<file path="src/rtl/timer_pkg.sv">
// Shared types and constants for the countdown timer: FSM state, mm:ss limits
// and the binary-to-BCD helper used for the display outputs.
package timer_pkg;

    typedef enum logic [1:0] {
        ST_IDLE,
        ST_PAUSED,
        ST_RUN,
        ST_ALARM
    } state_t;

    localparam logic [5:0] MAX_MM      = 6'd59;
    localparam logic [5:0] MAX_SS      = 6'd59;
    localparam int         BCD_DIGIT_W = 4;

    // Two-digit BCD {tens, ones} of a 0..59 binary value.
    function automatic logic [2*BCD_DIGIT_W-1:0] to_bcd(input logic [5:0] v);
        return {BCD_DIGIT_W'(v / 6'd10), BCD_DIGIT_W'(v % 6'd10)};
    endfunction

endpackage

</file>
<file path="src/rtl/edge_sync.sv">
// Two-flop synchronizer for a divided clock, plus a registered one-cycle pulse
// on each rising edge of the synchronized level.
module edge_sync (
    input  logic clk,
    input  logic rst,
    input  logic din,
    output logic level,
    output logic pulse
);

    logic s1_reg;
    logic s2_reg;
    logic prev_reg;
    logic pulse_reg;

    always_ff @(posedge clk) begin
        if (!rst) begin
            s1_reg    <= 1'b0;
            s2_reg    <= 1'b0;
            prev_reg  <= 1'b0;
            pulse_reg <= 1'b0;
        end else begin
            s1_reg    <= din;
            s2_reg    <= s1_reg;
            prev_reg  <= s2_reg;
            pulse_reg <= s2_reg & ~prev_reg;
        end
    end

    assign level = s2_reg;
    assign pulse = pulse_reg;

endmodule

</file>
<file path="src/rtl/countdown_timer.sv">
// mm:ss countdown timer with alarm phase. Define COUNTDOWN_TONE_EN to enable
// the gated 440 Hz buzzer output; otherwise tone_out is tied low.
module countdown_timer
    import timer_pkg::*;
#(
    parameter int ALARM_SECS = 10
) (
    input  logic       inp_clk,
    input  logic       rst,
    input  logic       clk_1hz_in,
    input  logic       clk_440hz_in,
    input  logic       load,
    input  logic [5:0] load_min,
    input  logic [5:0] load_sec,
    input  logic       start_stop,
    output logic [7:0] min_bcd,
    output logic [7:0] sec_bcd,
    output logic       running,
    output logic       alarm,
    output logic       tone_out
);

    localparam logic [5:0] ALARM_INIT = 6'(ALARM_SECS);

    state_t     state_reg;
    logic [5:0] mm_reg;
    logic [5:0] ss_reg;
    logic [5:0] alarm_cnt_reg;
    logic [7:0] min_bcd_reg;
    logic [7:0] sec_bcd_reg;
    logic       running_reg;
    logic       alarm_reg;
    logic       tick;
    logic       sec_level_unused;
    logic [5:0] load_mm;
    logic [5:0] load_ss;

    edge_sync u_sync_1hz (
        .clk  (inp_clk),
        .rst  (rst),
        .din  (clk_1hz_in),
        .level(sec_level_unused),
        .pulse(tick)
    );

`ifdef COUNTDOWN_TONE_EN
    logic tone_level;
    logic tone_edge_unused;

    edge_sync u_sync_440hz (
        .clk  (inp_clk),
        .rst  (rst),
        .din  (clk_440hz_in),
        .level(tone_level),
        .pulse(tone_edge_unused)
    );

    assign tone_out = alarm_reg & tone_level;
`else
    logic tone_in_unused;
    assign tone_in_unused = clk_440hz_in;
    assign tone_out       = 1'b0;
`endif

    assign load_mm = (load_min > MAX_MM) ? MAX_MM : load_min;
    assign load_ss = (load_sec > MAX_SS) ? MAX_SS : load_sec;

    always_ff @(posedge inp_clk) begin
        if (!rst) begin
            state_reg     <= ST_IDLE;
            mm_reg        <= 6'd0;
            ss_reg        <= 6'd0;
            alarm_cnt_reg <= 6'd0;
            running_reg   <= 1'b0;
            alarm_reg     <= 1'b0;
        end else begin
            case (state_reg)
                ST_IDLE, ST_PAUSED: begin
                    // load beats start_stop when both arrive together
                    if (load) begin
                        mm_reg    <= load_mm;
                        ss_reg    <= load_ss;
                        state_reg <= (load_mm != 6'd0 || load_ss != 6'd0) ? ST_PAUSED : ST_IDLE;
                    end else if (start_stop && state_reg == ST_PAUSED) begin
                        state_reg   <= ST_RUN;
                        running_reg <= 1'b1;
                    end
                end
                ST_RUN: begin
                    if (tick) begin
                        if (mm_reg == 6'd0 && ss_reg <= 6'd1) begin
                            mm_reg        <= 6'd0;
                            ss_reg        <= 6'd0;
                            alarm_cnt_reg <= ALARM_INIT;
                            state_reg     <= ST_ALARM;
                            running_reg   <= 1'b0;
                            alarm_reg     <= 1'b1;
                        end else begin
                            if (ss_reg == 6'd0) begin
                                ss_reg <= MAX_SS;
                                mm_reg <= mm_reg - 6'd1;
                            end else begin
                                ss_reg <= ss_reg - 6'd1;
                            end
                            if (start_stop) begin
                                state_reg   <= ST_PAUSED;
                                running_reg <= 1'b0;
                            end
                        end
                    end else if (start_stop) begin
                        state_reg   <= ST_PAUSED;
                        running_reg <= 1'b0;
                    end
                end
                ST_ALARM: begin
                    if (start_stop) begin
                        mm_reg        <= 6'd0;
                        ss_reg        <= 6'd0;
                        alarm_cnt_reg <= 6'd0;
                        state_reg     <= ST_IDLE;
                        alarm_reg     <= 1'b0;
                    end else if (tick) begin
                        if (alarm_cnt_reg <= 6'd1) begin
                            alarm_cnt_reg <= 6'd0;
                            state_reg     <= ST_IDLE;
                            alarm_reg     <= 1'b0;
                        end else begin
                            alarm_cnt_reg <= alarm_cnt_reg - 6'd1;
                        end
                    end
                end
                default: begin
                    state_reg   <= ST_IDLE;
                    running_reg <= 1'b0;
                    alarm_reg   <= 1'b0;
                end
            endcase
        end
    end

    // Display registers trail the count by one cycle.
    always_ff @(posedge inp_clk) begin
        if (!rst) begin
            min_bcd_reg <= 8'h00;
            sec_bcd_reg <= 8'h00;
        end else begin
            min_bcd_reg <= to_bcd(mm_reg);
            sec_bcd_reg <= to_bcd(ss_reg);
        end
    end

    assign min_bcd = min_bcd_reg;
    assign sec_bcd = sec_bcd_reg;
    assign running = running_reg;
    assign alarm   = alarm_reg;

endmodule

</file>
<file path="config.mk">
export PLATFORM = asap7
export DESIGN_NAME = countdown_timer
export DESIGN_NICKNAME = d
export VERILOG_FILES = /design/src/rtl/timer_pkg.sv /design/src/rtl/edge_sync.sv /design/src/rtl/countdown_timer.sv
export SDC_FILE = /design/constraint.sdc
export NUM_CORES = 1
export LEC_CHECK = 0
export ABC_AREA = 0
export BUFFER_PORTS_ARGS = -buffer_cell BUFx4_ASAP7_75t_R
export CORE_MARGIN = 1.2
export CORE_UTILIZATION = 53
export CORNER = BC
export DETAILED_ROUTE_END_ITERATION = 8
export PLACE_DENSITY = 0.78
export SKIP_CTS_REPAIR_TIMING = 1
export SYNTH_ARGS = -nofsm -noshare
export SYNTH_HDL_FRONTEND = slang
export SYNTH_HIERARCHICAL = 1
export SYNTH_MINIMUM_KEEP_SIZE = 0
export SYNTH_SLANG_ARGS = --single-unit
</file>
<file path="constraint.sdc">
# times in ps, capacitances in fF
create_clock -name inp_clk -period 190 [get_ports inp_clk]
set_input_delay 0 -clock inp_clk [delete_from_list [all_inputs] [get_ports inp_clk]]
set_output_delay 0 -clock inp_clk [all_outputs]
set_load 2 [all_outputs]
</file>
Word-level counts from Yosys, hierarchy flattened. Cells that the tools add are included.

Register bits after elaboration: 42. Latch bits: 0. Bits in writable memories: 0. ROM bits: 0. Bits of input ports: 18. Memories: 0.

Add/sub/neg operators: 3. Multiply operators: 0. Divide/modulo/power cells: 4. Order comparisons: 4. Eq/ne operators: 13. Shift operators: 0. Multiplexer cells: 41. Bitwise logic cells: 2. Reductions and logical operators: 17.

Operators by type and width (number): 2-to-1 mux 6 bit (16); one-hot mux 6 bit (3 select lines) (2); subtractor 6 x 1 -> 6 bit (second input constant) (3); 2-to-1 mux 2 bit (8); divider 6 x 4 -> 6 bit (second input constant) (2); > comparator 6 bit (second input constant) (2); <= comparator 6 x 1 -> 1 bit (second input constant) (2); logical NOT 6 bit (2); modulo 6 x 4 -> 6 bit (second input constant) (2); one-hot mux 6 bit (2 select lines) (1); nonzero test 6 bit (2); 2-to-1 mux 1 bit (11); inequality test 2 bit (second input constant) (5); inequality test 3 bit (second input constant) (3); AND reduction 3 bit (3); AND reduction 4 bit (2); one-hot mux 2 bit (3 select lines) (1); AND reduction 5 bit (1); == test 2 bit (second input constant) (2); one-hot mux 1 bit (2 select lines) (2); nonzero test 2 bit (2); inequality test 3 x 2 -> 1 bit (second input constant) (1); == test 2 x 1 -> 1 bit (second input constant) (1); logical AND 1 bit (2); other kinds (6) (6).

Depth between registers and ports, before layout. Gate-level depths: netlist of the first run.

Depth after elaboration: 7. Gate-level depth with buffers: 7.

Hierarchy. The synthesis of the first run kept the hierarchy.

Modules (own cells, without submodules): countdown_timer (times used 1, cells an instance 296, area an instance 34.948 um2, seq. area each 10.498 um2); edge_sync (times used 1, cells an instance 11, area an instance 1.808 um2, seq. area each 1.166 um2).

Least setup slack after synthesis of the first run. Ideal clock, no wire load.

Path kind: flip-flop to flip-flop. From: register mm_reg[3]. To: register alarm_cnt_reg[4]. Setup time: 15.1 ps. Arrival: 184.6 ps. Data required time: 174.9 ps. Slack: -9.6 ps. Stages on the path, launching flop included: 7. Buffers on the path: 1. Clock period less this slack: 199.6 ps. Path through: DFFHQNx1 AND5x2 AND4x1 OA21x2 BUFx6f AND3x1 OA21x2.

Word-level cells in the longest chain between the ends: 4.

Ends and longest elaborated chain: start: declaration (line countdown_timer.sv:26) `logic [5:0] mm_reg;`; start signal: assignment (line countdown_timer.sv:81) `mm_reg <= load_mm;`; start signal: assignment (line countdown_timer.sv:101) `mm_reg <= mm_reg - 6'd1;`; logical NOT 6 bit (line countdown_timer.sv:91) `if (mm_reg == 6'd0 && ss_reg <= 6'd1) begin`; logical AND 1 bit (line countdown_timer.sv:91); inequality test 2 bit (no source line); AND reduction 4 bit (no source line); end signal: assignment (line countdown_timer.sv:128) `alarm_cnt_reg <= alarm_cnt_reg - 6'd1;`; end: declaration (line countdown_timer.sv:28) `logic [5:0] alarm_cnt_reg;`.

Every way passes these cells. A chain may end at the register's enable or synchronous reset.

Worst setup path in the final report of the first run.
From: register mm_reg[2]. To: register ss_reg[2].

Word-level cells in the longest chain between the ends: 5.

Ends and longest elaborated chain: logical NOT 6 bit (line countdown_timer.sv:91); logical AND 1 bit (line countdown_timer.sv:91); 2-to-1 mux 6 bit (line countdown_timer.sv:91); 2-to-1 mux 6 bit (line countdown_timer.sv:90) `if (tick) begin`; one-hot mux 6 bit (3 select lines) (line countdown_timer.sv:77) `case (state_reg)`; end signal: assignment (line countdown_timer.sv:82) `ss_reg <= load_ss;`; end signal: assignment (line countdown_timer.sv:103) `ss_reg <= ss_reg - 6'd1;`; end: declaration (line countdown_timer.sv:27) `logic [5:0] ss_reg;`.

Every way passes these cells. The select of a mux whose other input is x is not followed.

==> summary.md, run 1 <==
| Metric | Value |
|---|---|
| Outcome | `completed` |
| Via/cell ratio | `roughly 6.8` |
| Nets@finish | `roughly 380` |
| Least-Margin Pin Slew | `about 65 ps` |
| Starting DRT DRC Count | `55` |
| Crit. End Element | `flip-flop` |
| Clock transition at path regs | `roughly 28 ps` |
| Count of input and output buffers | `32` |
| Critical Path Source Type | `flip-flop` |
| R2R cell count | `5` |
| Die height | `approximately 11 um` |
| CTS tree | `built` |
| Die span in x | `10.7 um` |
| Worst-Skew Late Latency | `39 ps` |
| PwrDens | `roughly 22,000 mW/mm2` |
| CTS sink cnt | `40` |
| Core Region | `roughly 67 um2` |
| Maximum clock path buffer count | `2` |
| CTS H-tree depth | `2` |
| Maximum clock frequency | `5.48 GHz` |
| Seq/Total Area, Yosys | `a little under a third` |
| Reg2reg start | `mm_reg[2]` |
| Setup TNS | `0 ps` |
| Final Setup Violations | `0` |
| Final Cycle Share | `a little over nine tenths` |
| Clock skew | `3.85 ps` |
| Routed M4 length | `approximately 67 um` |
| Place WS | `3.11 ps` |
| Worst Hold Path Cells | `4` |
| DR pass1 iterations | `4` |
| Area share of the largest cell type after synthesis | `31.7%` |
| #FFs+latches synth | `40` |
| Worst setup path class | `flip-flop to flip-flop` |
| Wire per inst | `approximately 1.6 um` |
| Hold Crit Class | `input pin to flip-flop` |
| Largest net degree at the start of global routing | `42` |
| Peak supply drop | `between 4 and 5 mV` |
| Max-Cap Viols | `0` |
| Gpl congestion | `0.569` |
| Max-slew violations | `0` |
| First-pass GRT wire length | `between 1000 and 1500 um` |
| Starting Density | `a little over half` |
| Layout area overhead | `19.2%` |
| Synth Instances | `about 310` |
| Slew headroom | `79.6%` |
| Static leakage power | `~29 nW` |
| Tot GR Track Use | `7.32%` |
| Worst Hold Launch | `load_sec[2]` |
| # DRC | `0` |
| Yosys top cell by area | `DFFHQNx1` |
| Routed Wire Length | `688 um` |
| Vias | `approximately 2,900` |
| Post-layout min period | `182 ps` |
| Root buffer cell | `BUFx2` |
| Gr ovfl total | `0` |
| HPWL Detailed | `506 um` |
| M3 Wirelength | `about 340 um` |
| Most used DFF post-synth | `DFFHQNx1` |
| Synthesized area per cell | `between 0.1 and 0.15 um2` |
| # IOs | `37` |
| Post-Layout Cell Count | `between 400 and 500` |
| Number of global-route vias before repair | `2,523` |
| Share of layout cells above drive strength 1 | `a little over two fifths` |
| Mapped Area | `36.8 um2` |
| Post-DRT Antenna Nets | `0` |
| Row Count | `30` |
| Crit path from | `mm_reg[2]` |
| Synth Warn # | `33` |
| Share of synthesized registers carrying an async set or reset | `0%` |
| CP max FO | `14` |
| Placed Cells incl. Taps | `400` |
| Final WS setup | `7.56 ps` |
| Data required, critical path | `about 220 ps` |
| M2 wire length | `253 um` |
| Hold Vio Cnt, Final | `0` |
| Synth area leaders | `DFFHQNx1 32%, AO21x1 6.7%, OA21x2 6.4%, AND2x2 5.0%, INVx1 5.0%` |
| # diodes | `0` |
| Critical path arrival | `between 200 and 250 ps` |
| Distinct cells, synth | `36` |
| Unrepaired setup endpoints after global routing | `no` |
| Total die area | `between 100 and 150 um2` |
| CTS Buf Count | `5` |
layout make-up:
class                           instances  area (um2)
Inverter                               44        1.98
Timing Repair Buffer                   71        6.43
Fill cell                             366        23.1
Tie cell                                3       0.131
Multi-Input combinational cell        201        21.1
Clock buffer                            8       0.744
Tap cell                               60        1.75
Sequential cell                        40        11.7
cell usage in the layout, fill, tap and decap left out, drive strengths merged:
cell type,n
INV,44
NAND3,1
AO32,14
OAI21,3
AOI21,8
NAND2,12
DFFHQN,40
AND2,22
OR3,11
OA211,15
AO22,1
AOI221,1
OA21,23
AND5,2
TIELO,3
AOI211,1
AO21,28
OR4,1
NOR2,11
BUF,79
OR2,4
OR5,2
AND3,21
AND4,4
AO221,9
AO211,1
XNOR2,6
kinds of logic (layout without fill, tap and decap cells):
kind of cell | after synthesis | count (layout) | share of synthesized area, %
xor+xnor | 6 | 6 | 2.62
other cells | 1 | 3 | 0.119
compound gates | 104 | 104 | 31.3
buf+inv | 65 | 123 | 10.7
flops | 40 | 40 | 31.7
simple gates | 91 | 91 | 23.4
final timing paths:
kind                      end  slack [ps]
max                 ss_reg[2]           8
max reg2reg         ss_reg[2]           8
min                 ss_reg[1]           3
min reg2reg  u_sync_1hz/level          43
per-layer routing:
| layer | vias up | global-route usage [%] | share of wire (%) |
|---|---|---|---|
| M4 | 27 | 2.40 | 9.7 |
| M1 | 1194 | - | - |
| M2 | 1508 | 16.5 | 37 |
| M5 | 0 | 2.42 | 3.9 |
| M3 | 160 | 14.3 | 49 |
| M7 | - | 0 | 0 |
| M6 | 0 | 0 | 0 |
power by group:
group / internal, mW / leakage (nW) / switching, mW
Clock: 0.0844 / 0.533 / 0.102
Sequential: 0.367 / 6.59 / 0.0170
Combinational: 0.217 / 21.7 / 0.196
Total: 0.668 / 28.8 / 0.316
cells in the mapped netlist (2+ instances only):
cell type,n
INVx1,42
DFFHQNx1,40
AO21x1,28
OA21x2,23
AND2x2,21
AND3x1,17
OA211x2,15
AO32x1,14
NAND2x1,12
BUFx2,11
NOR2x1,11
OR3x1,11
AO221x1,9
AOI21x1,8
XNOR2x2,6
AND4x1,4
BUFx3,4
BUFx6f,4
OR2x2,4
AND3x2,3
OAI21x1,3
BUFx4f,2
OR5x1,2
through the flow:
step,area [um2],utilization [%],hold slack [ps],power (mW)
after floorplan,36.9,-,2.15,0.728
after global placement,41.7,62.3,19.6,0.797
after detailed placement,41.7,62.3,19.7,0.800
after CTS,42.4,63.4,-26.1,0.979
after global routing,43.8,65.5,0.982,1.02
final,43.8,65.5,3.34,0.984
critical path, cell delays in order (launching register included):
cell and delay (ps):
DFFHQNx2 47, AND5x2 27, NAND3x1 26, AND2x4 26
AO221x1 24, OA211x2 19
Note: power is estimated with default switching activity, not from simulation.
==> inputs of run 2 (changes only) <==
- MAX_ROUTING_LAYER: default -> M5
- PLACE_DENSITY: 0.78 -> 0.84
==> summary.md, run 2 (synthesis gave the netlist of run 1 again) <==
| Metric | Value |
|---|---|
| Outcome | `completed` |
| CP max FO | `7 (-7)` |
| Critical Path Source Type | `flip-flop` |
| Max-slew violations | `0 (unchanged)` |
| Via/cell ratio | `6.66 (-1.6%)` |
| # diodes | `0 (unchanged)` |
| PwrDens | `22,200 mW/mm2 (-1.2%)` |
| Layout area overhead | `19.0%` |
| Total die area | `115 um2 (unchanged)` |
| # IOs | `37 (unchanged)` |
| Static leakage power | `28.6 nW (-0.59%)` |
| # DRC | `0 (unchanged)` |
| CTS Buf Count | `5 (unchanged)` |
| Clock skew | `5.11 ps (+1.27 ps)` |
| Maximum clock path buffer count | `2 (unchanged)` |
| Routed M4 length | `72 um (+7.5%)` |
| Data required, critical path | `220 ps (-2 ps)` |
| Crit. End Element | `flip-flop` |
| Largest net degree at the start of global routing | `42 (unchanged)` |
| Tot GR Track Use | `9.42% (+2.1 points)` |
| Max-Cap Viols | `0 (unchanged)` |
| Worst-Skew Late Latency | `42 ps (+2 ps)` |
| First-pass GRT wire length | `1100 um (about the same)` |
| Routed Wire Length | `675 um (-1.9%)` |
| Clock transition at path regs | `29 ps (about the same)` |
| Count of input and output buffers | `32 (unchanged)` |
| WHS | `1.78 ps (-1.56 ps)` |
| Final Cycle Share | `96.0% (about the same)` |
| Hold Crit Class | `input pin to flip-flop` |
| Die height | `10.7 um (unchanged)` |
| CTS sink cnt | `40 (unchanged)` |
| CTS tree | `built` |
| Die span in x | `10.7 um (unchanged)` |
| Number of global-route vias before repair | `2,540 (+0.67%)` |
| Core Region | `66.9 um2 (unchanged)` |
| Post-Layout Cell Count | `427 (unchanged)` |
| Post-layout min period | `182 ps (-0.0182 ps)` |
| Worst setup path class | `flip-flop to flip-flop` |
| Nets@finish | `384 (unchanged)` |
| Most frequent cells in the layout | `42 x INVx1, 38 x DFFHQNx1, 32 x BUFx4, 28 x AO21x1` |
| Starting DRT DRC Count | `83 (+51%)` |
| Unrepaired setup endpoints after global routing | `no` |
| Leading cell type in the layout, fill and taps excluded | `INVx1` |
| Root buffer cell | `BUFx2` |
| Placed Cells incl. Taps | `401 (+0.25%)` |
| Gpl congestion | `0.606 (+6.5%)` |
| Maximum clock frequency | `5.48 GHz (about the same)` |
| CTS H-tree depth | `2 (unchanged)` |
| Place WS | `7.49 ps (+4.37 ps)` |
| Slew headroom | `80.4% (+0.78 points)` |
| Share of layout cells above drive strength 1 | `43.3% (unchanged)` |
| Vias | `2,844 (-1.6%)` |
| Starting Density | `54.9% (unchanged)` |
| DR pass1 iterations | `4 (unchanged)` |
| HPWL Detailed | `507 um (about the same)` |
| Layout fillers | `332 (-9.3%)` |
| Critical path arrival | `212 ps (-2 ps)` |
| Wire per inst | `1.58 um (-1.9%)` |
| Gr ovfl total | `0 (unchanged)` |
| Final Setup Violations | `0 (unchanged)` |
| M2 wire length | `242 um (-4.3%)` |
| M3 Wirelength | `339 um (unchanged)` |
| Least-Margin Pin Slew | `62.8 ps (-2.49 ps)` |
| Post-DRT Antenna Nets | `0 (unchanged)` |
| Final WS setup | `7.58 ps (+0.0182 ps)` |
| Hold Vio Cnt, Final | `0 (unchanged)` |
| Peak supply drop | `6.33 mV (+40%)` |
| Row Count | `30 (unchanged)` |
-- run 2: layout make-up --
type	instances	area [um2]	area share (%)
clock buffers	6	0.481	1.10
clock inverters	2	0.175	0.400
inverters	44	1.98	4.53
multi-input cells	201	21.1	48.2
flip-flops and latches	40	11.7	26.7
well taps	60	1.75	4.00
tie cells	3	0.131	0.300
repair buffers	71	6.42	14.7
-- run 2: through the flow --
stage / TNS (ps) / total power [mW] / utilization [%] / cell area [um2]
after global routing: 0 / 1.00 / 65.3 / 43.7
final: 0 / 0.970 / 65.3 / 43.7
after CTS: 0 / 0.960 / 63.4 / 42.4
after global placement: 0 / 0.795 / 62.4 / 41.8
after detailed placement: 0 / 0.799 / 62.4 / 41.8
after floorplan: -14.9 / 0.728 / - / 36.9
-- run 2: critical path, cell delays in order (launching register included) --
cell and delay, ps:
DFFHQNx2 46, AND5x2 36, AND4x1 28, OA21x2 26, BUFx3 18, NAND2x1 7
AOI21x1 9
-- run 2: final timing paths --
check                    from          endpoint  slack, ps  depth (start not counted)
max                 mm_reg[3]             alarm          8                          6
min               load_sec[5]         ss_reg[5]          2                          4
max reg2reg         mm_reg[3]             alarm          8                          6
min reg2reg  alarm_cnt_reg[5]  alarm_cnt_reg[5]         43                          2
-- run 2: where the power goes --
group          total [mW]  internal (mW)  leakage, nW  switching, mW
clock network       0.173         0.0562        0.435          0.117
registers           0.385          0.367         6.59         0.0174
logic               0.412          0.217         21.6          0.195
total               0.970          0.640         28.6          0.330
-- run 2: routing by layer --
| metal | part of all wire, % | global-route usage [%] | up-vias |
|---|---|---|---|
| M2 | 36 | 16.2 | 1450 |
| M6 | 0 | - | 0 |
| M1 | - | - | 1194 |
| M7 | 0 | - | - |
| M3 | 50 | 14.5 | 173 |
| M4 | 11 | 2.19 | 27 |
| M5 | 3.0 | 2.12 | 0 |
